Note: the PDK is modified. The flow below ran on ASAP7 with modified .lib files, in which the cells' delays, pin capacitances and power were randomly rescaled. The results are therefore not those of the original ASAP7. The other PDK files (.lef, .gds, wire RC) are unchanged.

[src/rtl/svm_req_rx.sv]
// svm_req_rx: receive endpoint between the ROM DMA request stream and svm_core.
// Ports: clk/reset; req_vld/req_data in from the DMA; svm_fifo_full back to the DMA;
// vec_vld/vec_data/vec_idx/vec_last/vec_ready toward the core; rec_count,
// overflow_err, clr_stats and fifo_empty for status.
module svm_req_rx #(
    parameter int IEEE_32BIT   = 32,
    parameter int FIFO_DEPTH   = 8,
    parameter int FULL_MARGIN  = 2,
    parameter int NUM_FEATURES = 4
) (
    input  logic                  clk,
    input  logic                  reset,
    input  logic                  req_vld,
    input  logic [IEEE_32BIT-1:0] req_data,
    output logic                  svm_fifo_full,
    output logic                  vec_vld,
    output logic [IEEE_32BIT-1:0] vec_data,
    output logic [((NUM_FEATURES > 1) ? $clog2(NUM_FEATURES) : 1)-1:0] vec_idx,
    output logic                  vec_last,
    input  logic                  vec_ready,
    output logic [15:0]           rec_count,
    output logic                  overflow_err,
    input  logic                  clr_stats,
    output logic                  fifo_empty
);

    localparam int AW = $clog2(FIFO_DEPTH);
    localparam int OW = AW + 1;
    localparam int IW = (NUM_FEATURES > 1) ? $clog2(NUM_FEATURES) : 1;
    localparam logic [OW-1:0] DEPTH   = OW'(FIFO_DEPTH);
    localparam logic [OW-1:0] THRESH  = OW'(FIFO_DEPTH - FULL_MARGIN);
    localparam logic [IW-1:0] IDX_PEN = IW'(NUM_FEATURES - 2);
    localparam logic [IW-1:0] IDX_MAX = IW'(NUM_FEATURES - 1);
    localparam logic          LAST_RST = (NUM_FEATURES == 1);

    typedef enum logic [1:0] {
        ST_FIRST,
        ST_MID,
        ST_LAST
    } state_t;

    logic [IEEE_32BIT-1:0] mem [FIFO_DEPTH];
    logic [AW-1:0]         wr_ptr;
    logic [AW-1:0]         rd_ptr;
    logic [OW-1:0]         occ;
    logic [OW-1:0]         occ_nxt;
    logic                  reg_free;
    logic                  pop;
    logic                  bypass;
    logic                  push;
    logic                  drop;
    logic                  hs;
    logic                  rec_done;
    state_t                state;

    always_comb begin
        hs       = vec_vld && vec_ready;
        reg_free = !vec_vld || vec_ready;
        pop      = reg_free && (occ != '0);
        // An empty FIFO lets the word skip storage and land in the output register.
        bypass   = reg_free && (occ == '0) && req_vld;
        push     = req_vld && !bypass && (occ != DEPTH);
        drop     = req_vld && (occ == DEPTH);
        // vec_last is high exactly on the closing word of a record.
        rec_done = hs && vec_last;
        occ_nxt  = occ;
        if (push && !pop) begin
            occ_nxt = occ + OW'(1);
        end else if (pop && !push) begin
            occ_nxt = occ - OW'(1);
        end
    end

    always_ff @(posedge clk) begin
        if (push) begin
            mem[wr_ptr] <= req_data;
        end
    end

    always_ff @(posedge clk or posedge reset) begin
        if (reset) begin
            wr_ptr        <= '0;
            rd_ptr        <= '0;
            occ           <= '0;
            svm_fifo_full <= 1'b0;
            fifo_empty    <= 1'b1;
            vec_vld       <= 1'b0;
            vec_data      <= '0;
        end else begin
            if (push) begin
                wr_ptr <= wr_ptr + AW'(1);
            end
            if (pop) begin
                rd_ptr <= rd_ptr + AW'(1);
            end
            occ           <= occ_nxt;
            svm_fifo_full <= (occ_nxt >= THRESH);
            fifo_empty    <= (occ_nxt == '0);
            if (reg_free) begin
                vec_vld <= pop || bypass;
            end
            if (pop) begin
                vec_data <= mem[rd_ptr];
            end else if (bypass) begin
                vec_data <= req_data;
            end
        end
    end

    always_ff @(posedge clk or posedge reset) begin
        if (reset) begin
            state        <= ST_FIRST;
            vec_idx      <= '0;
            vec_last     <= LAST_RST;
            rec_count    <= '0;
            overflow_err <= 1'b0;
        end else begin
            if (hs) begin
                unique case (state)
                    ST_FIRST: begin
                        if (NUM_FEATURES == 2) begin
                            state    <= ST_LAST;
                            vec_idx  <= IDX_MAX;
                            vec_last <= 1'b1;
                        end else if (NUM_FEATURES > 2) begin
                            state   <= ST_MID;
                            vec_idx <= IW'(1);
                        end
                    end
                    ST_MID: begin
                        vec_idx <= vec_idx + IW'(1);
                        if (vec_idx == IDX_PEN) begin
                            state    <= ST_LAST;
                            vec_last <= 1'b1;
                        end
                    end
                    ST_LAST: begin
                        state    <= ST_FIRST;
                        vec_idx  <= '0;
                        vec_last <= 1'b0;
                    end
                    default: begin
                        state    <= ST_FIRST;
                        vec_idx  <= '0;
                        vec_last <= LAST_RST;
                    end
                endcase
            end
            if (clr_stats) begin
                rec_count <= '0;
            end else if (rec_done) begin
                rec_count <= rec_count + 16'd1;
            end
            if (clr_stats) begin
                overflow_err <= 1'b0;
            end else if (drop) begin
                overflow_err <= 1'b1;
            end
        end
    end

endmodule
[config.mk]
export PLATFORM = asap7
export DESIGN_NAME = svm_req_rx
export DESIGN_NICKNAME = d
export VERILOG_FILES = /design/src/rtl/svm_req_rx.sv
export SDC_FILE = /design/constraint.sdc
export NUM_CORES = 1
export LEC_CHECK = 0
export BC_NLDM_LIB_FILES = /design/modified/asap7sc7p5t_AO_RVT_FF_nldm_211120.lib /design/modified/asap7sc7p5t_INVBUF_RVT_FF_nldm_220122.lib /design/modified/asap7sc7p5t_OA_RVT_FF_nldm_211120.lib /design/modified/asap7sc7p5t_SIMPLE_RVT_FF_nldm_211120.lib /design/modified/asap7sc7p5t_SEQ_RVT_FF_nldm_220123.lib
export BUFFER_PORTS_ARGS = -buffer_cell BUFx2_ASAP7_75t_R
export CORE_MARGIN = 2.5
export CORE_UTILIZATION = 38
export CORNER = BC
export CTS_CLUSTER_SIZE = 14
export DETAILED_ROUTE_END_ITERATION = 6
export PLACE_DENSITY = 0.54
export REMOVE_ABC_BUFFERS = 1
export SYNTH_ARGS = -nofsm -noshare
export SYNTH_HDL_FRONTEND = slang
export SYNTH_SLANG_ARGS = --single-unit
[constraint.sdc]
# times in ps, capacitances in fF
create_clock -name clk -period 500 [get_ports clk]
set_input_delay 75 -clock clk [delete_from_list [all_inputs] [get_ports clk]]
set_output_delay 75 -clock clk [all_outputs]
set_load 10 [all_outputs]
[asap7_excerpts/config.mk]
# From asap7/config.mk (excerpt)
# A value set with ?= is a default, which the design's own settings replace.
export DONT_USE_CELLS          = *x1p*_ASAP7* *xp*_ASAP7*
export DONT_USE_CELLS          += SDF* ICG*
export IO_PLACER_H             ?= M4
export IO_PLACER_V             ?= M5
export MIN_ROUTING_LAYER       ?= M2
export MIN_CLK_ROUTING_LAYER   ?= M4
export MAX_ROUTING_LAYER       ?= M7
[asap7_excerpts/tech.lef]
# From asap7/lef/asap7_tech_1x_201209.lef (excerpt)
LAYER M1
  TYPE ROUTING ;
  DIRECTION VERTICAL ;
  PITCH 0.036 ;
  WIDTH 0.018 ;
END M1
LAYER M2
  TYPE ROUTING ;
  DIRECTION HORIZONTAL ;
  WIDTH 0.018 ;
  PITCH 0.045 0.036 ;
END M2
LAYER M3
  TYPE ROUTING ;
  DIRECTION VERTICAL ;
  PITCH 0.036 ;
  WIDTH 0.018 ;
END M3
LAYER M4
  TYPE ROUTING ;
  DIRECTION HORIZONTAL ;
  PITCH 0.048 ;
  WIDTH 0.024 ;
END M4
LAYER M5
  TYPE ROUTING ;
  DIRECTION VERTICAL ;
  PITCH 0.048 ;
  WIDTH 0.024 ;
END M5
LAYER M6
  TYPE ROUTING ;
  DIRECTION HORIZONTAL ;
  PITCH 0.064 ;
  WIDTH 0.032 ;
END M6
LAYER M7
  TYPE ROUTING ;
  DIRECTION VERTICAL ;
  PITCH 0.064 ;
  WIDTH 0.032 ;
  TYPE ROUTING ;
  DIRECTION VERTICAL ;
END M7
# From asap7/lef/asap7sc7p5t_28_R_1x_220121a.lef (excerpt)
SITE asap7sc7p5t
  CLASS CORE ;
  SIZE 0.054 BY 0.270 ;
END asap7sc7p5t
[asap7_excerpts/setRC.tcl]
# From asap7/setRC.tcl (excerpt)
# Resistance in kohm and capacitance in fF, per um of wire. Final timing uses extracted values instead.
set_layer_rc -layer M2 -resistance 4.62311E-02 -capacitance 1.84542E-01
set_layer_rc -layer M3 -resistance 3.63251E-02 -capacitance 1.53955E-01
set_layer_rc -layer M4 -resistance 2.03083E-02 -capacitance 1.89434E-01
set_layer_rc -layer M5 -resistance 1.93005E-02 -capacitance 1.71593E-01
set_layer_rc -layer M6 -resistance 1.18619E-02 -capacitance 1.76146E-01
set_layer_rc -layer M7 -resistance 1.25311E-02 -capacitance 1.47030E-01
set_wire_rc -signal -resistance 3.23151E-02 -capacitance 1.73323E-01
set_wire_rc -clock -resistance 5.13971E-02 -capacitance 1.44549E-01
[asap7_excerpts/modified/cells.lib]
/* modified .lib (not the original values) */
/* An excerpt, not the whole library; the values are the modified ones that the flow read. It holds,
   for a selection of cell families, the type with the most total area after synthesis of the first
   run. It also covers part of the worst setup path after synthesis of the first run. Delay tables
   are given for some arcs of that path, cut to the rows and columns near its slews and loads. Where
   several tables fit an arc's edges, the slowest sets its delay; tables that set no delay on this
   path are left out. Further tables are examples, with their first few index points only. All files
   have the units and conditions of the first. Other cells, attributes and tables are omitted. */
/* /design/modified/asap7sc7p5t_AO_RVT_FF_nldm_211120.lib (modified) */
library (asap7sc7p5t_AO_RVT_FF_nldm_211120) {
  delay_model : table_lookup;
  capacitive_load_unit (1,ff);
  leakage_power_unit : "1pW";
  time_unit : "1ps";
  voltage_unit : "1V";
  nom_voltage : 0.77;
  lu_table_template (delay_template_7x7_x1) {
    variable_1 : input_net_transition;
    variable_2 : total_output_net_capacitance;
  }
  cell (AO21x1_ASAP7_75t_R) {
    area : 0.08748;
    leakage_power () {
      value : 116.461;
    }
    pin (Y) {
      direction : output;
      function : "(A1 * A2) + (B)";
      max_capacitance : 46.08;
      timing () {
        related_pin : "A1";
        timing_sense : positive_unate;
        timing_type : combinational;
        cell_rise (delay_template_7x7_x1) {
          index_1 ("5, 10, 20");
          index_2 ("0.72, 1.44, 2.88");
          values ( \
            "14.7666, 17.4907, 22.37", \
            "15.818, 18.5466, 23.4194", \
            "17.5589, 20.3374, 25.262" \
          );
        }
      }
    }
    pin (A1) {
      direction : input;
      capacitance : 0.73781;
      rise_capacitance : 0.73781;
      fall_capacitance : 0.7278;
    }
    pin (A2) {
      direction : input;
      capacitance : 0.754666;
      rise_capacitance : 0.754666;
      fall_capacitance : 0.754461;
    }
    pin (B) {
      direction : input;
      capacitance : 0.755011;
      rise_capacitance : 0.745913;
      fall_capacitance : 0.755011;
    }
  }
}
/* /design/modified/asap7sc7p5t_INVBUF_RVT_FF_nldm_220122.lib (modified) */
library (asap7sc7p5t_INVBUF_RVT_FF_nldm_211120) {
  lu_table_template (delay_template_7x7_x1) {
    variable_1 : input_net_transition;
    variable_2 : total_output_net_capacitance;
  }
  cell (BUFx2_ASAP7_75t_R) {
    area : 0.0729;
    leakage_power () {
      value : 166.999;
    }
    pin (Y) {
      direction : output;
      function : "A";
      max_capacitance : 92.16;
    }
    pin (A) {
      direction : input;
      capacitance : 0.600124;
      rise_capacitance : 0.600124;
      fall_capacitance : 0.599774;
    }
  }
  cell (BUFx6f_ASAP7_75t_R) {
    area : 0.1458;
    pin (Y) {
      direction : output;
      function : "A";
      max_capacitance : 184.32;
      timing () {
        related_pin : "A";
        timing_sense : positive_unate;
        timing_type : combinational;
        cell_fall (delay_template_7x7_x1) {
          index_1 ("5, 10, 20, 40");
          index_2 ("2.88, 5.76, 11.52, 23.04");
          values ( \
            "19.8256, 22.5981, 27.2573, 35.5225", \
            "22.7207, 25.473, 30.1665, 38.4151", \
            "27.949, 30.744, 35.3515, 43.5955", \
            "35.453, 38.403, 43.2242, 51.646" \
          );
        }
      }
    }
    pin (A) {
      direction : input;
      capacitance : 1.38649;
      rise_capacitance : 1.38649;
      fall_capacitance : 1.3828;
    }
  }
  cell (INVx1_ASAP7_75t_R) {
    area : 0.04374;
    leakage_power () {
      value : 61.3185;
    }
    pin (Y) {
      direction : output;
      function : "!A";
      max_capacitance : 46.08;
      timing () {
        related_pin : "A";
        timing_sense : negative_unate;
        timing_type : combinational;
        cell_rise (delay_template_7x7_x1) {
          index_1 ("5, 10");
          index_2 ("0.72, 1.44, 2.88");
          values ( \
            "5.19954, 7.1766, 11.048", \
            "6.6792, 8.86013, 12.7141" \
          );
        }
      }
    }
    pin (A) {
      direction : input;
      capacitance : 0.991388;
      rise_capacitance : 0.991333;
      fall_capacitance : 0.991388;
    }
  }
}
/* /design/modified/asap7sc7p5t_OA_RVT_FF_nldm_211120.lib (modified) */
library (asap7sc7p5t_OA_RVT_FF_nldm_211120) {
  lu_table_template (delay_template_7x7_x1) {
    variable_1 : input_net_transition;
    variable_2 : total_output_net_capacitance;
  }
  power_lut_template (power_template_7x7_x1) {
    variable_1 : input_transition_time;
    variable_2 : total_output_net_capacitance;
  }
  cell (OA21x2_ASAP7_75t_R) {
    area : 0.10206;
    leakage_power () {
      value : 171.67;
    }
    pin (Y) {
      direction : output;
      function : "(A1 * B) + (A2 * B)";
      max_capacitance : 92.16;
      timing () {
        related_pin : "B";
        timing_sense : positive_unate;
        timing_type : combinational;
        when : "(A1 * !A2)";
        cell_rise (delay_template_7x7_x1) {
          index_1 ("5, 10, 20, 40");
          index_2 ("1.44, 2.88, 5.76");
          values ( \
            "17.0316, 19.7101, 24.3077", \
            "17.9956, 20.6724, 25.2704", \
            "19.8782, 22.5512, 27.1528", \
            "22.7987, 25.5414, 30.2115" \
          );
        }
      }
      internal_power () {
        related_pin : "B";
        when : "(!A1 * A2)";
        rise_power (power_template_7x7_x1) {
          index_1 ("5, 10, 20");
          index_2 ("1.44, 2.88, 5.76");
          values ( \
            "0.227733, 0.238272, 0.250016", \
            "0.221545, 0.231384, 0.243753", \
            "0.216556, 0.223598, 0.227935" \
          );
        }
      }
    }
    pin (A1) {
      direction : input;
      capacitance : 0.915168;
      rise_capacitance : 0.902978;
      fall_capacitance : 0.915168;
    }
    pin (A2) {
      direction : input;
      capacitance : 0.959765;
      rise_capacitance : 0.959765;
      fall_capacitance : 0.959663;
    }
    pin (B) {
      direction : input;
      capacitance : 0.941755;
      rise_capacitance : 0.941755;
      fall_capacitance : 0.931293;
    }
  }
}
/* /design/modified/asap7sc7p5t_SIMPLE_RVT_FF_nldm_211120.lib (modified) */
library (asap7sc7p5t_SIMPLE_RVT_FF_nldm_250407) {
  lu_table_template (delay_template_7x7) {
    variable_1 : input_net_transition;
    variable_2 : total_output_net_capacitance;
  }
  power_lut_template (power_template_7x7) {
    variable_1 : input_transition_time;
    variable_2 : total_output_net_capacitance;
  }
  cell (AND2x2_ASAP7_75t_R) {
    area : 0.08748;
    pin (Y) {
      direction : output;
      function : "(A * B)";
      max_capacitance : 92.16;
      timing () {
        related_pin : "A";
        timing_sense : positive_unate;
        timing_type : combinational;
        cell_fall (delay_template_7x7) {
          index_1 ("10, 20, 40");
          index_2 ("1.44, 2.88");
          values ( \
            "16.4898, 18.7461", \
            "19.8157, 22.0731", \
            "25.0816, 27.4386" \
          );
        }
      }
    }
    pin (A) {
      direction : input;
      capacitance : 0.769117;
      rise_capacitance : 0.769117;
      fall_capacitance : 0.753761;
    }
    pin (B) {
      direction : input;
      capacitance : 0.784735;
      rise_capacitance : 0.783549;
      fall_capacitance : 0.784735;
    }
  }
  cell (AND3x1_ASAP7_75t_R) {
    area : 0.08748;
    cell_leakage_power : 159.916;
    leakage_power () {
      value : 159.916;
    }
    pin (Y) {
      direction : output;
      function : "(A * B * C)";
      max_capacitance : 46.08;
    }
    pin (A) {
      direction : input;
      capacitance : 0.888518;
      rise_capacitance : 0.887294;
      fall_capacitance : 0.888518;
    }
    pin (B) {
      direction : input;
      capacitance : 0.832928;
      rise_capacitance : 0.832928;
      fall_capacitance : 0.817735;
    }
    pin (C) {
      direction : input;
      capacitance : 0.877767;
      rise_capacitance : 0.877767;
      fall_capacitance : 0.86153;
    }
  }
  cell (NAND2x1_ASAP7_75t_R) {
    area : 0.08748;
    cell_leakage_power : 127.06;
    leakage_power () {
      value : 127.06;
    }
    pin (Y) {
      direction : output;
      function : "(!A) + (!B)";
      max_capacitance : 46.08;
      timing () {
        related_pin : "B";
        timing_sense : negative_unate;
        timing_type : combinational;
        cell_rise (delay_template_7x7) {
          index_1 ("10, 20");
          index_2 ("0.72, 1.44");
          values ( \
            "8.03799, 10.2139", \
            "10.3476, 13.2252" \
          );
        }
      }
      internal_power () {
        related_pin : "B";
        rise_power (power_template_7x7) {
          index_1 ("5, 10");
          index_2 ("0.72, 1.44");
          values ( \
            "0.152805, 0.167066", \
            "0.139367, 0.15174" \
          );
        }
      }
    }
    pin (A) {
      direction : input;
      capacitance : 1.3703;
      rise_capacitance : 1.3703;
      fall_capacitance : 1.32754;
    }
    pin (B) {
      direction : input;
      capacitance : 1.3723;
      rise_capacitance : 1.37025;
      fall_capacitance : 1.3723;
    }
  }
  cell (NOR2x1_ASAP7_75t_R) {
    area : 0.08748;
    cell_leakage_power : 81.6538;
    leakage_power () {
      value : 81.6538;
    }
    pin (Y) {
      direction : output;
      function : "(!A * !B)";
      max_capacitance : 46.08;
      timing () {
        related_pin : "A";
        timing_sense : negative_unate;
        timing_type : combinational;
        cell_rise (delay_template_7x7) {
          index_1 ("5, 10");
          index_2 ("0.72, 1.44");
          values ( \
            "11.0517, 14.1287", \
            "13.0369, 16.2121" \
          );
        }
      }
    }
    pin (A) {
      direction : input;
      capacitance : 1.24196;
      rise_capacitance : 1.20013;
      fall_capacitance : 1.24196;
    }
    pin (B) {
      direction : input;
      capacitance : 1.25878;
      rise_capacitance : 1.25878;
      fall_capacitance : 1.25654;
    }
  }
  cell (OR2x2_ASAP7_75t_R) {
    area : 0.08748;
    pin (Y) {
      direction : output;
      function : "(A) + (B)";
      max_capacitance : 92.16;
      timing () {
        related_pin : "B";
        timing_sense : positive_unate;
        timing_type : combinational;
        cell_fall (delay_template_7x7) {
          index_1 ("5, 10, 20");
          index_2 ("1.44, 2.88, 5.76");
          values ( \
            "25.4733, 29.3155, 35.7553", \
            "27.8136, 31.6627, 38.099", \
            "32.5695, 36.397, 42.8481" \
          );
        }
      }
    }
    pin (A) {
      direction : input;
      capacitance : 0.637272;
      rise_capacitance : 0.623277;
      fall_capacitance : 0.637272;
    }
    pin (B) {
      direction : input;
      capacitance : 0.634967;
      rise_capacitance : 0.634967;
      fall_capacitance : 0.634333;
    }
  }
  cell (OR3x1_ASAP7_75t_R) {
    area : 0.08748;
    cell_leakage_power : 106.298;
    leakage_power () {
      value : 106.298;
    }
    pin (Y) {
      direction : output;
      function : "(A) + (B) + (C)";
      max_capacitance : 46.08;
    }
    pin (A) {
      direction : input;
      capacitance : 0.725601;
      rise_capacitance : 0.725601;
      fall_capacitance : 0.724238;
    }
    pin (B) {
      direction : input;
      capacitance : 0.680638;
      rise_capacitance : 0.667621;
      fall_capacitance : 0.680638;
    }
    pin (C) {
      direction : input;
      capacitance : 0.717357;
      rise_capacitance : 0.702811;
      fall_capacitance : 0.717357;
    }
  }
  cell (OR5x1_ASAP7_75t_R) {
    area : 0.11664;
    pin (Y) {
      direction : output;
      function : "(A) + (B) + (C) + (D) + (E)";
      max_capacitance : 46.08;
      timing () {
        related_pin : "E";
        timing_sense : positive_unate;
        timing_type : combinational;
        cell_fall (delay_template_7x7) {
          index_1 ("10, 20");
          index_2 ("0.72, 1.44, 2.88");
          values ( \
            "50.7799, 55.7524, 63.8576", \
            "53.0633, 58.0398, 66.1336" \
          );
        }
      }
    }
    pin (A) {
      direction : input;
      capacitance : 0.629747;
      rise_capacitance : 0.629747;
      fall_capacitance : 0.627634;
    }
    pin (B) {
      direction : input;
      capacitance : 0.579951;
      rise_capacitance : 0.567303;
      fall_capacitance : 0.579951;
    }
    pin (C) {
      direction : input;
      capacitance : 0.577726;
      rise_capacitance : 0.564465;
      fall_capacitance : 0.577726;
    }
    pin (D) {
      direction : input;
      capacitance : 0.578177;
      rise_capacitance : 0.563886;
      fall_capacitance : 0.578177;
    }
    pin (E) {
      direction : input;
      capacitance : 0.62343;
      rise_capacitance : 0.608229;
      fall_capacitance : 0.62343;
    }
  }
  cell (TIEHIx1_ASAP7_75t_R) {
    area : 0.04374;
    cell_leakage_power : 1.4097;
    leakage_power () {
      value : 1.4097;
    }
    pin (H) {
      direction : output;
      function : "1";
    }
  }
  cell (XNOR2x2_ASAP7_75t_R) {
    area : 0.16038;
    cell_leakage_power : 251.615;
    leakage_power () {
      value : 251.615;
    }
    pin (Y) {
      direction : output;
      function : "(A * B) + (!A * !B)";
      max_capacitance : 92.16;
      timing () {
        related_pin : "A";
        timing_sense : non_unate;
        timing_type : combinational;
        cell_rise (delay_template_7x7) {
          index_1 ("5, 10");
          index_2 ("1.44, 2.88, 5.76");
          values ( \
            "20.9427, 23.2327, 27.3442", \
            "22.1096, 24.4051, 28.5125" \
          );
        }
      }
    }
    pin (A) {
      direction : input;
      capacitance : 1.14717;
      rise_capacitance : 1.14038;
      fall_capacitance : 1.14717;
    }
    pin (B) {
      direction : input;
      capacitance : 1.0752;
      rise_capacitance : 1.0752;
      fall_capacitance : 0.97331;
    }
  }
}
/* /design/modified/asap7sc7p5t_SEQ_RVT_FF_nldm_220123.lib (modified) */
library (asap7sc7p5t_SEQ_RVT_FF_nldm_220123) {
  lu_table_template (delay_template_7x7) {
    variable_1 : input_net_transition;
    variable_2 : total_output_net_capacitance;
  }
  power_lut_template (passive_power_template_7x1) {
    variable_1 : input_transition_time;
  }
  cell (DFFHQNx1_ASAP7_75t_R) {
    area : 0.2916;
    leakage_power () {
      value : 339.071;
    }
    pin (QN) {
      direction : output;
      function : "IQN";
      max_capacitance : 46.08;
      timing () {
        related_pin : "CLK";
        timing_sense : non_unate;
        timing_type : rising_edge;
        cell_rise (delay_template_7x7) {
          index_1 ("5, 10");
          index_2 ("0.72, 1.44");
          values ( \
            "41.5185, 45.616", \
            "43.4532, 47.5017" \
          );
        }
      }
    }
    pin (CLK) {
      direction : input;
      capacitance : 0.563771;
      rise_capacitance : 0.558845;
      fall_capacitance : 0.563771;
      internal_power () {
        when : "(!D * !QN)";
        fall_power (passive_power_template_7x1) {
          index_1 ("5, 10, 20");
          values ( \
            "0.751836, 0.745767, 0.740366" \
          );
        }
      }
    }
    pin (D) {
      direction : input;
      capacitance : 0.671058;
      rise_capacitance : 0.671058;
      fall_capacitance : 0.668796;
    }
    ff (IQN,IQNN) {
      clocked_on : "CLK";
      next_state : "!D";
    }
  }
}
The following results are with the modified .lib, not the original.
# Yosys cells after proc, flatten, opt, wreduce, memory -nomap -nowiden
# Memories as Yosys holds them, arrays and structs flattened.
# Cells that the tools add are included.
dict set report totals {
  reg_bits 67
  mem_bits_rw 256
  output_inout_bits 55
  wordCells 66
  memories 1
}
dict set report classes {
  addsub 6
  magnitude_cmp 1
  eq_ne 5
  mux 15
  n_bitwise 1
  n_reduce_logical 25
}
# name words word_bits read_ports rd_clocked_by_memory_dff wr line_no
set mem_list {}
lappend mem_list {mem 8 32 1 0 1 42} ;# logic [IEEE_32BIT-1:0] mem [FIFO_DEPTH];
# op count
set op_table {}
lappend op_table {{$mux 32} 2}
lappend op_table {{$mux 16} 2}
lappend op_table {{$add 16x1->16 const B} 1}
lappend op_table {{$logic_and 1x1->1} 10}
lappend op_table {{$logic_not 4->1} 2}
lappend op_table {{$mux 4} 2}
lappend op_table {{$pmux 2 s2} 2}
lappend op_table {{$add 3x1->3 const B} 2}
lappend op_table {{$reduce_bool 2->1} 3}
lappend op_table {{$mux 1} 5}
lappend op_table {{$add 4x1->4 const B} 1}
lappend op_table {{$eq 4x4->1 const B} 1}
lappend op_table {{$ge 4x3->1 const B} 1}
lappend op_table {{$logic_not 1->1} 4}
lappend op_table {{$ne 4x4->1 const B} 1}
lappend op_table {{$reduce_bool 4->1} 1}
lappend op_table {{$sub 4x1->4 const B} 1}
lappend op_table {{$reduce_and 3->1} 1}
lappend op_table {{$add 2x1->2 const B} 1}
lappend op_table {{$eq 2x1->1 const B} 1}
lappend op_table {{$eq 2x2->1 const B} 1}
lappend op_table {{$logic_not 2->1} 1}
lappend op_table {{$logic_or 1x1->1} 2}
lappend op_table {{$mux 2} 1}
lappend op_table {{other kinds (4)} 4}

# Depth between registers and ports, before layout
# Gate-level depths: netlist of the first run.
dict set report logic_depth {
  ltp_word 12
  ltp_mapped 10
  mapped_depth_nobuf 6
}

# Least setup slack after synthesis of the first run
# No wires, ideal clock.
dict set report synth_timing {
  path_type {input port to flip-flop}
  start {input vec_ready}
  end {memory mem[2][10]}
  t_arrival_ps 363.5
  required_ps 481.3
  setup_slack_ps 117.8
  cell_stages 10
  path_buffers 5
  path_cell_list {BUFx6f OR2x2 BUFx6f AND2x2 BUFx6f OR5x1 BUFx6f BUFx12f NAND2x1 OA21x2}
}
dict set report synth_between {
  elab_chain_cells 8
}
# item line_no
set synth_lines {}
lappend synth_lines {{start: declaration} 20} ;# input logic vec_ready,
lappend synth_lines {{$logic_or 1x1->1} 58} ;# reg_free = !vec_vld || vec_ready;
lappend synth_lines {{$logic_and 1x1->1 (2 in series)} 61} ;# bypass = reg_free && (occ == '0) && req_vld;
lappend synth_lines {{$logic_not 1->1} 62} ;# push = req_vld && !bypass && (occ != DEPTH);
lappend synth_lines {{$logic_and 1x1->1 (2 in series)} 62}
lappend synth_lines {{$mux 1} 75} ;# if (push) begin
lappend synth_lines {{$mux 1 (not written as such)} 76} ;# mem[wr_ptr] <= req_data;
lappend synth_lines {{end: declaration} 42}
# Every way passes these cells.

# Worst setup path in the final report of the first run
dict set report layout_timing {
  start {register occ[1]}
  end {register vec_data[24]}
}
dict set report layout_between {
  elab_chain_cells 4
  elab_cells_between_ends 7
  classes_between {mux (1); reduce/logical (6)}
}
# item line_no
set layout_lines {}
lappend layout_lines {{start: declaration} 45} ;# logic [OW-1:0] occ;
lappend layout_lines {{start signal: assignment} 96} ;# occ <= occ_nxt;
lappend layout_lines {{$logic_not 4->1} 61}
lappend layout_lines {{$logic_and 1x1->1 (2 in series)} 61}
lappend layout_lines {{$reduce_bool 2->1 (no line)} -}
lappend layout_lines {{end signal: assignment} 103} ;# vec_data <= mem[rd_ptr];
lappend layout_lines {{end signal: assignment} 105} ;# vec_data <= req_data;
lappend layout_lines {{end: declaration} 17} ;# output logic [IEEE_32BIT-1:0] vec_data,
# Several ways; a longest one is shown, not always the timed one.
# A chain may end at the register's enable or synchronous reset.

# Cells and area after synthesis of the first run, for the excerpt's cell types
# cell count area_um2
set synth_cell_usage {}
lappend synth_cell_usage {DFFHQNx1 256 74.650}
lappend synth_cell_usage {NAND2x1 361 31.580}
lappend synth_cell_usage {OA21x2 294 30.006}
lappend synth_cell_usage {INVx1 199 8.704}
lappend synth_cell_usage {BUFx2 106 7.727}
lappend synth_cell_usage {AO21x1 74 6.474}
lappend synth_cell_usage {OR3x1 46 4.024}
lappend synth_cell_usage {AND3x1 40 3.499}
lappend synth_cell_usage {NOR2x1 36 3.149}
lappend synth_cell_usage {BUFx6f 15 2.187}
lappend synth_cell_usage {XNOR2x2 13 2.085}
lappend synth_cell_usage {OR5x1 11 1.283}
lappend synth_cell_usage {AND2x2 13 1.137}
lappend synth_cell_usage {OR2x2 4 0.350}
lappend synth_cell_usage {TIEHIx1 1 0.044}
lappend synth_cell_usage {{other types (13)} 270 51.846}
lappend synth_cell_usage {{all cells} 1739 228.746}

# Worst setup path after synthesis of the first run, arc by arc
# No wires, ideal clock.
dict set report synth_launch {
  path_type {input port to flip-flop}
  input_arrival_ps 75.0
}
# cell pins edge_in_out input_slew_ps load_cap_fF arc_delay_ps
set synth_path_arcs {}
lappend synth_path_arcs {BUFx6f {A to Y} {fall to fall} 0.0 6.73 20.5}
lappend synth_path_arcs {OR2x2 {B to Y} {fall to fall} 15.4 1.38 30.2}
lappend synth_path_arcs {BUFx6f {A to Y} {fall to fall} 13.7 6.39 28.0}
lappend synth_path_arcs {AND2x2 {A to Y} {fall to fall} 15.3 2.01 19.1}
lappend synth_path_arcs {BUFx6f {A to Y} {fall to fall} 8.9 8.16 26.8}
lappend synth_path_arcs {OR5x1 {E to Y} {fall to fall} 17.6 1.38 57.1}
lappend synth_path_arcs {BUFx6f {A to Y} {fall to fall} 24.0 17.24 41.1}
lappend synth_path_arcs {BUFx12f {A to Y} {fall to fall} 31.3 13.72 36.9}
lappend synth_path_arcs {NAND2x1 {B to Y} {fall to rise} 19.0 0.94 11.0}
lappend synth_path_arcs {OA21x2 {B to Y} {rise to rise} 16.5 0.67 17.8}
dict set report synth_capture {
  t_arrival_ps 363.5
  required_ps 481.3
  setup_slack_ps 117.8
}

The following results are with the modified .lib, not the original.
==> qor_table.md, run 1 <==
| Result | This run |
|---|---|
| Status | finished clean |
| Finished layout cell area | 244 um^2 |
| Weighted congestion reported at the end of routability-driven placement | 0.526 |
| Maximum number of pins on one net before global-route repair | 81 |
| Clock sink count | 323 |
| Count of maximum capacitance violations | 0 |
| Critical path endpoint category | flop |
| Clock Root Buffer | BUFx8 |
| F_max | 2440 MHz |
| CP max-delay cell | DFFASRHQNx1 |
| Vias per cell | 7.29 |
| Final number of hold-violating endpoints | 0 |
| Number of nets with antenna violations after routing | 0 |
| Total power | 5.85 mW |
| Clk Latency, worst-skew pair | 130 ps |
| M2 Routed Length | 2180 um |
| Crit Path Class | flop to flop |
| Standard-cell rows | 90 |
| Fraction of post-synthesis cell area in the top cell type by area | 32.6% |
| M3 routed wirelength | 2140 um |
| Power Dens Cells | 23900 mW/mm^2 |
| Data required time of the critical path | 623 ps |
| Cells along the critical path | AND4x1, BUFx6f, NOR2x2, AO21x1, BUFx3, AND3x1, AO221x1 |
| Setup total negative slack | 0 ps |
| Crit path from | occ[1] |
| Largest cells by area after synthesis | DFFHQNx1, NAND2x1, OA21x2 |
| Area of the multi-input gates | 103 um^2 |
| Cells after DPL | 1944 |
| CTS Buffer Depth | 3 |
| Warnings, synthesis | 1 |
| Dpl hpwl | 2860 um |
| Wire length of the first global-routing pass | 7240 um |
| Filler cell count in the final layout | 2899 |
| Placed cell area | 231 um^2 |
| Diodes inserted | 0 |
| Type of origin of the critical path | flop |
| Worst path arrival time | 533 ps |
| Most common cell in the netlist | NAND2x1 |
| Number of input and output port buffers inserted | 91 |
| Most used flip-flop cell after synthesis | DFFHQNx1 |
| Net count reported at finish | 1876 |
| Ports placed on the boundary | 92 |
| Buffer count from post-CTS setup fixing | 0 |
| TritonRoute pass-1 iters | 4 |
| Post-CTS Hold Fix Bufs | 46 |
| Cell family contributing the most delay on the critical path | buffers and inverters |
| Total of cells resized after clock tree synthesis | 0 |
| Remaining global-route overflow | 0 |
| Synth area leader | DFFHQNx1 |
| Total standard cell area after synthesis | 229 um^2 |
| Capture point of the critical path | vec_data[24] |
| Largest stage delay, worst path | 86 ps |
| Setup Skew | 11.3 ps |
| TritonCTS buffer count | 27 |
| Height of the chip | 29.5 um |
| Combined buffer and inverter count along the critical path | 2 |
| Critical register-to-register path endpoint | vec_data[24] |
| CP Max Fanout | 35 |
| M4 wire length | 303 um |
| Post-Route Hold Slack | 7.14 ps |
| Leak | 265 nW |
| Die Area | 872 um^2 |
| Fraction of layout instances using a drive strength above 1 | 35.3% |
| Total number of H-tree levels | 1 |
| Total global-route track usage | 6.35% |
| FF-to-FF setup slack | 90 ps |
| Pin slew with the least headroom to its limit | 248 ps |
| Setup Viol. Count Final | 0 |
| Area growth from synthesis to final layout | 6.83% |
| Sequential area share after synthesis | 43.7% |
| Number of global-route vias before repair | 13000 |
| Logic depth of the worst register-to-register path | 7 |
| Crit. path cell count | 7 |
| Ratio of final minimum period to clock period | 82.1% |
| CTS tree | done |
| Residual DRC | 0 |
| Synthesis-stage register bit count | 323 |
| Area occupied by registers | 100 um^2 |
| Average footprint of a synthesized cell | 0.132 um^2 |
| Total core area | 594 um^2 |
| Top cells by instance count after synthesis | NAND2x1, OA21x2, DFFHQNx1 |
| Initial drt markers | 410 |
| Final std cells w/o fill | 2038 |
| Worst supply voltage drop on vdd | 5420 uV |
| Ys async rst share | 20.7% |
| Die X-Extent | 29.5 um |
| Initial standard-cell utilization of the core | 38.5% |
| Worst-case headroom to the max-slew limit | 22.6% |
| Worst hold path type | primary input to flop |
| Reg2reg start | occ[1] |
| Worst setup slack before clock tree synthesis | 69.7 ps |
| Final cell utilization of the core | 41.1% |
| Count of pins over their slew limit | 0 |
| Routed via count | 14900 |
| Wire per inst | 2.32 um |
| Number of distinct library cell variants in the gate-level netlist after synthesis | 28 |
| Clock-pin transition on the worst setup and hold timing paths | 20 ps |
| Synthesized netlist cell count | 1739 |
| Final critical path time including I/O delays and setup | 410 ps |
| Setup repair after global routing missed its margin | false |
| Total wire length after detailed routing | 4730 um |
| Final worst setup slack | 89.6 ps |
[how the worst min path moves through the flow]
stage	startpoint	end	slack [ps]	cells after the start
after CTS	req_data[23]	mem[4][23]	0.2	3
after global placement	mem[5][24]	mem[5][24]	56	2
after global routing	req_data[30]	mem[5][30]	2	3
after floorplan	mem[5][0]	mem[5][0]	55	2
after detailed placement	mem[5][31]	mem[5][31]	56	2
final	req_data[30]	mem[5][30]	7	3
[cells by family after synthesis]
family	count (synthesis)	synth area share, %
other cells	1	0.0191
simple gates	522	20.2
buf+inv	365	11.2
compound gates	515	23.9
flops	323	43.7
xor+xnor	13	0.911
[tightest hold or removal path: cells and delay by family]
family                 cells  cell delay, ps
AOI/OAI and AO/OA          1              24
buffers and inverters      2              57
[layout by cell type (no fill, tap or decap), types with 2 or more instances in the layout]
cell type	instances
TIEHIx1	67
AO221x1	32
OR2x2	4
OR5x2	6
AO21x1	74
DFFHQNx1	256
OAI21x1	11
AND4x1	7
OA211x2	99
DFFASRHQNx1	67
OA21x2	294
BUFx6f	21
AO32x1	2
AND3x1	40
OR5x1	5
INVx1	197
AND2x2	13
INVx2	2
XNOR2x2	13
BUFx3	13
OR3x1	46
BUFx16f	24
BUFx2	157
NAND2x1	361
OR4x1	2
BUFx8	3
NOR2x1	35
OR4x2	2
[power breakdown]
part | leakage (nW) | internal [mW] | switching, mW
registers | 98.6 | 1.79 | 0.420
clock network | 17.8 | 0.490 | 0.400
logic | 149 | 1.25 | 1.50
total | 265 | 3.53 | 2.32
[registers in the layout (all words and copies together), names as in the netlist]
signal         flops
svm_fifo_full      1
overflow_err       1
state              2
rd_ptr             3
occ                4
fifo_empty         1
vec_data          32
vec_last           1
mem              256
vec_vld            1
rec_count         16
wr_ptr             3
vec_idx            2
[layer usage]
| metal | share of wire, % | GRT usage, % | vias to the layer above |
|---|---|---|---|
| M7 | 0 | 0 | - |
| M6 | 0 | 0 | 0 |
| M5 | 2.2 | 1.08 | 0 |
| M4 | 6.4 | 1.29 | 82 |
| M3 | 45 | 12.1 | 525 |
| M2 | 46 | 16.4 | 8420 |
| M1 | - | - | 5826 |
[layout make-up]
class / count / share of cell area (%)
well taps: 180 / 2.15
inverters: 199 / 3.57
clock inverters: 1 / 0.143
multi-input cells: 1050 / 42.2
tie cells: 67 / 1.20
flip-flops and latches: 323 / 40.9
repair buffers: 171 / 5.81
clock buffers: 47 / 3.96
Note: power is estimated with default switching activity, not from simulation.
==> run 2, diff against run 1 <==
--- a/config.mk
+++ b/config.mk
@@ -5,6 +5,7 @@
 export SDC_FILE = /design/constraint.sdc
 export NUM_CORES = 1
 export LEC_CHECK = 0
+export ABC_AREA = 1
 export BC_NLDM_LIB_FILES = /design/modified/asap7sc7p5t_AO_RVT_FF_nldm_211120.lib /design/modified/asap7sc7p5t_INVBUF_RVT_FF_nldm_220122.lib /design/modified/asap7sc7p5t_OA_RVT_FF_nldm_211120.lib /design/modified/asap7sc7p5t_SIMPLE_RVT_FF_nldm_211120.lib /design/modified/asap7sc7p5t_SEQ_RVT_FF_nldm_220123.lib
 export BUFFER_PORTS_ARGS = -buffer_cell BUFx2_ASAP7_75t_R
 export CORE_MARGIN = 2.5
@@ -12,7 +13,7 @@
 export CORNER = BC
 export CTS_CLUSTER_SIZE = 14
 export DETAILED_ROUTE_END_ITERATION = 6
-export PLACE_DENSITY = 0.54
+export PLACE_DENSITY = 0.56
 export REMOVE_ABC_BUFFERS = 1
 export SYNTH_ARGS = -nofsm -noshare
 export SYNTH_HDL_FRONTEND = slang
==> constraint.sdc (replaced) <==
# times in ps, capacitances in fF
create_clock -name clk -period 375 [get_ports clk]
set_input_delay 56.25 -clock clk [delete_from_list [all_inputs] [get_ports clk]]
set_output_delay 56.25 -clock clk [all_outputs]
set_load 10 [all_outputs]
The following results are with the modified .lib, not the original.
==> run 2 against run 1 <==
Area after synthesis grew 9.3%. Critical path depth grew 1. Clock power grew 32%. Clock skew grew 4.2 ps. Largest cell class unchanged. Largest power group unchanged.
==> qor_table.md, run 2 <==
| Result | This run | Delta |
|---|---|---|
| Average footprint of a synthesized cell | 0.148 um^2 | +13% |
| Buffer count from post-CTS setup fixing | 0 | unchanged |
| Setup repair after global routing missed its margin | false |  |
| Residual DRC | 0 | unchanged |
| Critical path endpoint category | flop |  |
| Total standard cell area after synthesis | 250 um^2 | +9.3% |
| Die X-Extent | 30.7 um | +3.8% |
| Diodes inserted | 0 | unchanged |
| Relative contribution of the clock network to total power | 14.9% | -0.3 points |
| Initial standard-cell utilization of the core | 38.5% | about the same |
| Number of global-route vias before repair | 13900 | +6.6% |
| Hold Path Sink | vec_vld |  |
| Data required time of the critical path | 486 ps | -136 ps |
| Total power | 7.94 mW | +36% |
| Standard-cell rows | 94 | +4.4% |
| Total number of H-tree levels | 1 | unchanged |
| Reg2reg start | occ[1] |  |
| Clock Root Buffer | BUFx8 |  |
| Ratio of final minimum period to clock period | 94.8% | +13 points |
| Fraction of layout instances using a drive strength above 1 | 31.4% | -3.9 points |
| Total of cells resized after clock tree synthesis | 0 | unchanged |
| Ports placed on the boundary | 92 | unchanged |
| CTS Buffer Depth | 3 | unchanged |
| Ys async rst share | 20.7% | unchanged |
| Warnings, synthesis | 1 | unchanged |
| Die Area | 940 um^2 | +7.7% |
| Number of input and output port buffers inserted | 91 | unchanged |
| Routed via count | 14900 | +0.36% |
| Worst supply voltage drop on vdd | 7370 uV | +36% |
| CTS tree | done |  |
| Count of maximum capacitance violations | 0 | unchanged |
| Final critical path time including I/O delays and setup | 355 ps | -55.1 ps |
| CP Max Fanout | 24 | -31% |
| Number of distinct library cell variants in the gate-level netlist after synthesis | 33 | +18% |
| Height of the chip | 30.7 um | +3.8% |
| Setup Skew | 15.5 ps | +4.16 ps |
| Synthesized netlist cell count | 1685 | -3.1% |
| Most common cell in the netlist | OAI21x1 |  |
| Wire per inst | 2.36 um | +1.5% |
| Combined buffer and inverter count along the critical path | 1 | -1 |
| Synth area leader | DFFHQNx1 |  |
| Remaining global-route overflow | 0 | unchanged |
| Worst setup slack before clock tree synthesis | 27.9 ps | -41.7 ps |
| Cell family contributing the most delay on the critical path | simple AND/OR/NAND/NOR gates |  |
| Source of the worst hold timing path | vec_ready |  |
| CP max-delay cell | DFFASRHQNx1 |  |
| Clk Latency, worst-skew pair | 137 ps | +7 ps |
| Total core area | 650 um^2 | +9.3% |
| Post-CTS Hold Fix Bufs | 53 | +15% |
| Fraction of post-synthesis cell area in the top cell type by area | 29.8% | -2.8 points |
| Switching power of the nets | 3.51 mW | +51% |
| Most frequent cells in the layout | OAI21x1, AO21x1, DFFHQNx1 |  |
| Synthesis-stage register bit count | 323 | unchanged |
| Worst-case headroom to the max-slew limit | 43.9% | +21 points |
| Min-Delay Path Depth | 5 | +2 |
| Wire length of the first global-routing pass | 7670 um | +5.9% |
| Final worst setup slack | 19.6 ps | -69.9 ps |
| Clock sink count | 323 | unchanged |
| Largest stage delay, worst path | 81 ps | -5 ps |
| Crit path from | occ[1] |  |
| Total wire length after detailed routing | 4980 um | +5.2% |
| Internal | 4.43 mW | +26% |
| Net count reported at finish | 1898 | +1.2% |
| Net switching fraction of the power | 44.2% | +4.6 points |
| Largest registers | mem (256), vec_data (32), rec_count (16) |  |
| Worst path arrival time | 467 ps | -66 ps |
| M2 Routed Length | 2200 um | +0.92% |
| Leak | 317 nW | +20% |
| TritonRoute pass-1 iters | 2 | -2 |
| Sequential area share after synthesis | 40.0% | -3.7 points |
| Dpl hpwl | 3400 um | +19% |
| FF-to-FF setup slack | 20 ps | -70 ps |
| Most flops, register | mem |  |
| Initial drt markers | 219 | -47% |
| Number of nets with antenna violations after routing | 0 | unchanged |
| Logic depth of the worst register-to-register path | 8 | +1 |
| Status | finished clean |  |
| M4 wire length | 295 um | -2.6% |
| Type of origin of the critical path | flop |  |
| Worst hold path type | primary input to flop |  |
| Comb pwr share | 45.0% | -2.0 points |
| M3 routed wirelength | 2370 um | +11% |
| TritonCTS buffer count | 27 | unchanged |
| Setup Viol. Count Final | 0 | unchanged |
| Max reg flops | 256 | unchanged |
| Final number of hold-violating endpoints | 0 | unchanged |
| Post-Route Hold Slack | 7.67 ps | +0.533 ps |
| Weighted congestion reported at the end of routability-driven placement | 0.520 | -1.2% |
| Largest cells by area after synthesis | DFFHQNx1, OAI21x1, NAND2x2 |  |
| Cells along the critical path | AND2x4, NAND2x2, OR2x2, AND2x4, AND3x4, BUFx6f, NAND2x2, OAI21x1 |  |
| F_max | 2810 MHz | +15% |
| Total global-route track usage | 6.28% | -0.072 points |
| Top cells by instance count after synthesis | OAI21x1, AO21x1, DFFHQNx1 |  |
| Most frequent standard cell in the layout excluding fill and tap cells | OAI21x1 |  |
| Power Dens Cells | 29400 mW/mm^2 | +23% |
| Maximum number of pins on one net before global-route repair | 51 | -37% |
| Count of pins over their slew limit | 0 | unchanged |
| Clock-pin transition on the worst setup and hold timing paths | 21 ps | about the same |
| Sequential share of power | 40.2% | +2.5 points |
| Pin slew with the least headroom to its limit | 180 ps | -68.1 ps |
| Most used flip-flop cell after synthesis | DFFHQNx1 |  |
| Critical register-to-register path endpoint | mem[0][17] |  |
| Area growth from synthesis to final layout | 8.01% |  |
| Crit Path Class | flop to flop |  |
| Vias per cell | 7.06 | -3.2% |
run 2: cell types whose count changed after synthesis, moves of 29 or more:
cell,delta
AND2x2,+33
AO21x1,+190
AO221x1,-32
BUFx2,-52
BUFx6f,+29
INVx1,-122
NAND2x1,-243
NAND2x2,+227
OA211x2,-96
OA21x2,-288
OAI21x1,+349
OR3x1,-46
run 2: cell families (layout without fill, tap and decap cells):
group	Yosys count	after routing	synth area share, %
AND/OR/NAND/NOR	479	479	22.4
other	1	67	0.0175
buffers and inverters	232	357	10.2
AO/OA/AOI/OAI	641	641	26.8
XOR/XNOR	9	9	0.577
flip-flops	323	323	40.0
run 2: cell type report:
cell class | count | area, um^2
Clock buffer | 42 | 9.32
Clock inverter | 2 | 0.467
Fill cell | 3193 | 380
Inverter | 79 | 3.56
Multi-Input combinational cell | 1129 | 125
Sequential cell | 323 | 100
Tap cell | 236 | 6.88
Tie cell | 67 | 2.93
Timing Repair Buffer | 234 | 21.9
run 2: per-stage QoR:
| step | cell area (um^2) | TNS (ps) | instances | util [%] |
|---|---|---|---|---|
| after floorplan | 231 | -28640 | 1598 | - |
| after global placement | 256 | 0 | 2015 | 39.5 |
| after detailed placement | 256 | 0 | 2015 | 39.5 |
| after CTS | 270 | 0 | 2112 | 41.6 |
| after global routing | 270 | 0 | 2112 | 41.6 |
| final | 270 | 0 | 2112 | 41.6 |
run 2: tightest hold or removal path, cell delays in order:
cell,delay [ps]
BUFx2,17
BUFx2,28
NOR2x2,23
INVx2,22
NAND2x1,8
run 2: how the worst max path moves through the flow:
stage / end / slack, ps / cells after the start
after global placement: mem[1][22] / 30 / 8
after floorplan: vec_data[0] / -711 / 6
final: mem[0][17] / 20 / 8
after CTS: mem[1][26] / 30 / 8
after detailed placement: mem[1][26] / 28 / 8
after global routing: mem[0][17] / 18 / 8
run 2: power by group through the flow:
stage | Combinational, mW | Sequential, mW | Clock [mW]
floorplan | 2.95 | 3.33 | 0
global placement | 3.56 | 3.24 | 0
detailed placement | 3.58 | 3.25 | 0
CTS | 3.60 | 3.19 | 1.20
global route | 3.73 | 3.23 | 1.24
finish | 3.57 | 3.19 | 1.18
run 2: routing by layer:
metal	up-vias	track usage, %	part of all wire, %
M5	0	0.866	2.0
M3	452	12.7	48
M6	0	0	0
M4	80	1.37	5.9
M7	-	0	0
M1	5837	-	-
M2	8537	15.5	44
==> run 3, diff against run 2 <==
--- a/config.mk
+++ b/config.mk
@@ -8,13 +8,15 @@
 export ABC_AREA = 1
 export BC_NLDM_LIB_FILES = /design/modified/asap7sc7p5t_AO_RVT_FF_nldm_211120.lib /design/modified/asap7sc7p5t_INVBUF_RVT_FF_nldm_220122.lib /design/modified/asap7sc7p5t_OA_RVT_FF_nldm_211120.lib /design/modified/asap7sc7p5t_SIMPLE_RVT_FF_nldm_211120.lib /design/modified/asap7sc7p5t_SEQ_RVT_FF_nldm_220123.lib
 export BUFFER_PORTS_ARGS = -buffer_cell BUFx2_ASAP7_75t_R
+export CORE_ASPECT_RATIO = 1.1
 export CORE_MARGIN = 2.5
-export CORE_UTILIZATION = 38
+export CORE_UTILIZATION = 55
 export CORNER = BC
 export CTS_CLUSTER_SIZE = 14
 export DETAILED_ROUTE_END_ITERATION = 6
-export PLACE_DENSITY = 0.56
+export PLACE_DENSITY = 0.76
 export REMOVE_ABC_BUFFERS = 1
 export SYNTH_ARGS = -nofsm -noshare
 export SYNTH_HDL_FRONTEND = slang
 export SYNTH_SLANG_ARGS = --single-unit
+export TNS_END_PERCENT = 20
The following results are with the modified .lib, not the original.
==> run 3 against run 2 <==
Via count rose by 1.6%. Core utilization is 18 points higher. First-iteration DRC count rose by 29%. Global-route usage grew 1.6 points. Total power fell by 0.40%. Cell area shrank 1.2%. Clock-buffer cell count increased by 2. Largest cell class unchanged. Wire length is 8.1% lower. Register-to-register slack is essentially flat. Die area fell by 26%. Setup slack better by 1.1 ps. Critical path type unchanged. Critical endpoint is now mem[0][20]. Highest routed layer unchanged.
==> qor_table.md, run 3 (synthesis gave the netlist of run 2 again) <==
| Result | This run | Delta |
|---|---|---|
| Total wire length after detailed routing | 4570 um | -8.1% |
| Post-CTS Hold Fix Bufs | 53 | unchanged |
| Most frequent standard cell in the layout excluding fill and tap cells | OAI21x1 |  |
| Count of maximum capacitance violations | 0 | unchanged |
| Area occupied by registers | 100 um^2 | unchanged |
| CTS tree | done |  |
| Remaining global-route overflow | 0 | unchanged |
| Largest stage delay, worst path | 81 ps | about the same |
| Total global-route track usage | 7.84% | +1.6 points |
| Standard-cell rows | 82 | -13% |
| Cell family contributing the most delay on the critical path | simple AND/OR/NAND/NOR gates |  |
| Total core area | 448 um^2 | -31% |
| Fraction of layout instances using a drive strength above 1 | 31.0% | -0.37 points |
| F_max | 2820 MHz | +0.30% |
| Final critical path time including I/O delays and setup | 354 ps | -1.05 ps |
| CP Max Fanout | 26 | +8.3% |
| Comb pwr share | 44.8% | -0.2 points |
| Setup repair after global routing missed its margin | false |  |
| Wire length of the first global-routing pass | 7350 um | -4.1% |
| Worst-case headroom to the max-slew limit | 45.0% | +1.1 points |
| Die X-Extent | 25.3 um | -17% |
| Area growth from synthesis to final layout | 6.72% |  |
| Clock Root Buffer | BUFx8 |  |
| Initial drt markers | 282 | +29% |
| Count of pins over their slew limit | 0 | unchanged |
| Combined buffer and inverter count along the critical path | 1 | unchanged |
| Total number of H-tree levels | 1 | unchanged |
| Maximum number of pins on one net before global-route repair | 65 | +27% |
| Number of input and output port buffers inserted | 91 | unchanged |
| Internal | 4.42 mW | -0.17% |
| Post-Route Hold Slack | 6.44 ps | -1.23 ps |
| Clk Latency, worst-skew pair | 133 ps | -4 ps |
| Height of the chip | 27.4 um | -11% |
| Type of origin of the critical path | flop |  |
| Buffer count from post-CTS setup fixing | 0 | unchanged |
| Ports placed on the boundary | 92 | unchanged |
| Diodes inserted | 0 | unchanged |
| Most frequent cells in the layout | OAI21x1, AO21x1, DFFHQNx1 |  |
| Most flops, register | mem |  |
| Setup Viol. Count Final | 0 | unchanged |
| Dpl hpwl | 3150 um | -7.3% |
| TritonRoute pass-1 iters | 4 | +2 |
| Clock sink count | 323 | unchanged |
| Final number of hold-violating endpoints | 0 | unchanged |
| Net switching fraction of the power | 44.0% | -0.13 points |
| Worst hold path type | primary input to flop |  |
| Filler cell count in the final layout | 2206 | -31% |
| Critical path endpoint category | flop |  |
| M4 wire length | 399 um | +35% |
| Top sig layer | M5 |  |
| Total of cells resized after clock tree synthesis | 0 | unchanged |
| Setup Skew | 12.0 ps | -3.46 ps |
| CP max-delay cell | DFFASRHQNx1 |  |
| Largest registers | mem (256), vec_data (32), rec_count (16) |  |
| Die Area | 693 um^2 | -26% |
| Clock-pin transition on the worst setup and hold timing paths | 20 ps | about the same |
| Routed via count | 15100 | +1.6% |
| Initial standard-cell utilization of the core | 55.8% | +17 points |
| Pin slew with the least headroom to its limit | 176 ps | -3.44 ps |
| Status | finished clean |  |
| Leak | 315 nW | -0.76% |
| Vias per cell | 7.46 | +5.7% |
| TritonCTS buffer count | 27 | unchanged |
| Relative contribution of the clock network to total power | 14.9% | about the same |
| Switching power of the nets | 3.48 mW | -0.70% |
| Ratio of final minimum period to clock period | 94.5% | -0.28 points |
| Net count reported at finish | 1886 | -0.63% |
| Number of nets with antenna violations after routing | 0 | unchanged |
| CTS Buffer Depth | 3 | unchanged |
| Data required time of the critical path | 486 ps | about the same |
| Placed cell area | 253 um^2 | -1.3% |
| Weighted congestion reported at the end of routability-driven placement | 0.546 | +5.1% |
| Finished layout cell area | 267 um^2 | -1.2% |
| Residual DRC | 0 | unchanged |
| Max reg flops | 256 | unchanged |
| Worst supply voltage drop on vdd | 9630 uV | +31% |
| M3 routed wirelength | 2320 um | -2.3% |
| Sequential share of power | 40.3% | about the same |
| Wire per inst | 2.25 um | -4.4% |
| Cells along the critical path | AND2x4, NAND2x2, OR2x2, AND2x4, AND3x4, BUFx3, NAND2x2, OAI21x1 |  |
| M2 Routed Length | 1770 um | -20% |
| Power Dens Cells | 29600 mW/mm^2 | +0.80% |
| Crit Path Class | flop to flop |  |
| Worst path arrival time | 465 ps | -2 ps |
| Number of global-route vias before repair | 14100 | +2.0% |
| Area of the multi-input gates | 125 um^2 | unchanged |
==> run 3: cell types whose count changed in the layout (fill, tap and decap cells not counted), sizes merged <==
cell | previous run | this run
BUF | 276 | 266
==> run 3: routing by layer <==
metal  vias to the layer above  global-route usage [%]
M1                        5815                       -
M2                        8560                    18.6
M3                         691                    16.5
M4                          82                    1.51
M5                           0                    1.22
M6                           0                       0
M7                           -                       0
==> run 3: worst min-delay path, stage by stage <==
cell and delay [ps]:
BUFx2 17, BUFx2 27, NOR2x2 22, INVx2 21, NAND2x1 8
==> run 3: final timing paths <==
check	from	to	slack, ps	cells after the start
worst max register to register	occ[1]	mem[0][20]	21	8
worst max-delay path	occ[1]	mem[0][20]	21	8
min in group asynchronous	reset	fifo_empty	19	6
worst min-delay path	vec_ready	vec_vld	6	5
worst min register to register	mem[6][18]	mem[6][18]	44	1
max in group asynchronous	reset	vec_data[13]	249	7
==> run 3: area by class of cell <==
type	count	area share, %
multi-input cells	1129	46.9
flip-flops and latches	323	37.5
repair buffers	222	7.71
clock buffers	44	3.55
well taps	164	1.79
inverters	79	1.33
tie cells	67	1.10
clock inverters	2	0.175
==> run 3: power groups by stage <==
stage	Clock [mW]	Sequential, mW	Combinational, mW
2_1_floorplan	0	3.33	2.95
3_3_place_gp	0	3.23	3.50
3_5_place_dp	0	3.24	3.54
4_1_cts	1.19	3.19	3.56
5_1_grt	1.23	3.22	3.70
6_report	1.18	3.18	3.54
==> run 3: through the flow <==
step | TNS, ps | total power [mW] | util, % | instances | worst slack (ps)
after global routing | 0 | 8.15 | 59.5 | 2030 | 10.5
final | 0 | 7.91 | 59.5 | 2030 | 20.7
after floorplan | -28640 | 6.28 | - | 1598 | -711
after global placement | 0 | 6.73 | 56.5 | 1931 | 28.4
after detailed placement | 0 | 6.78 | 56.5 | 1931 | 25.6
after CTS | 0 | 7.93 | 59.5 | 2030 | 24.8
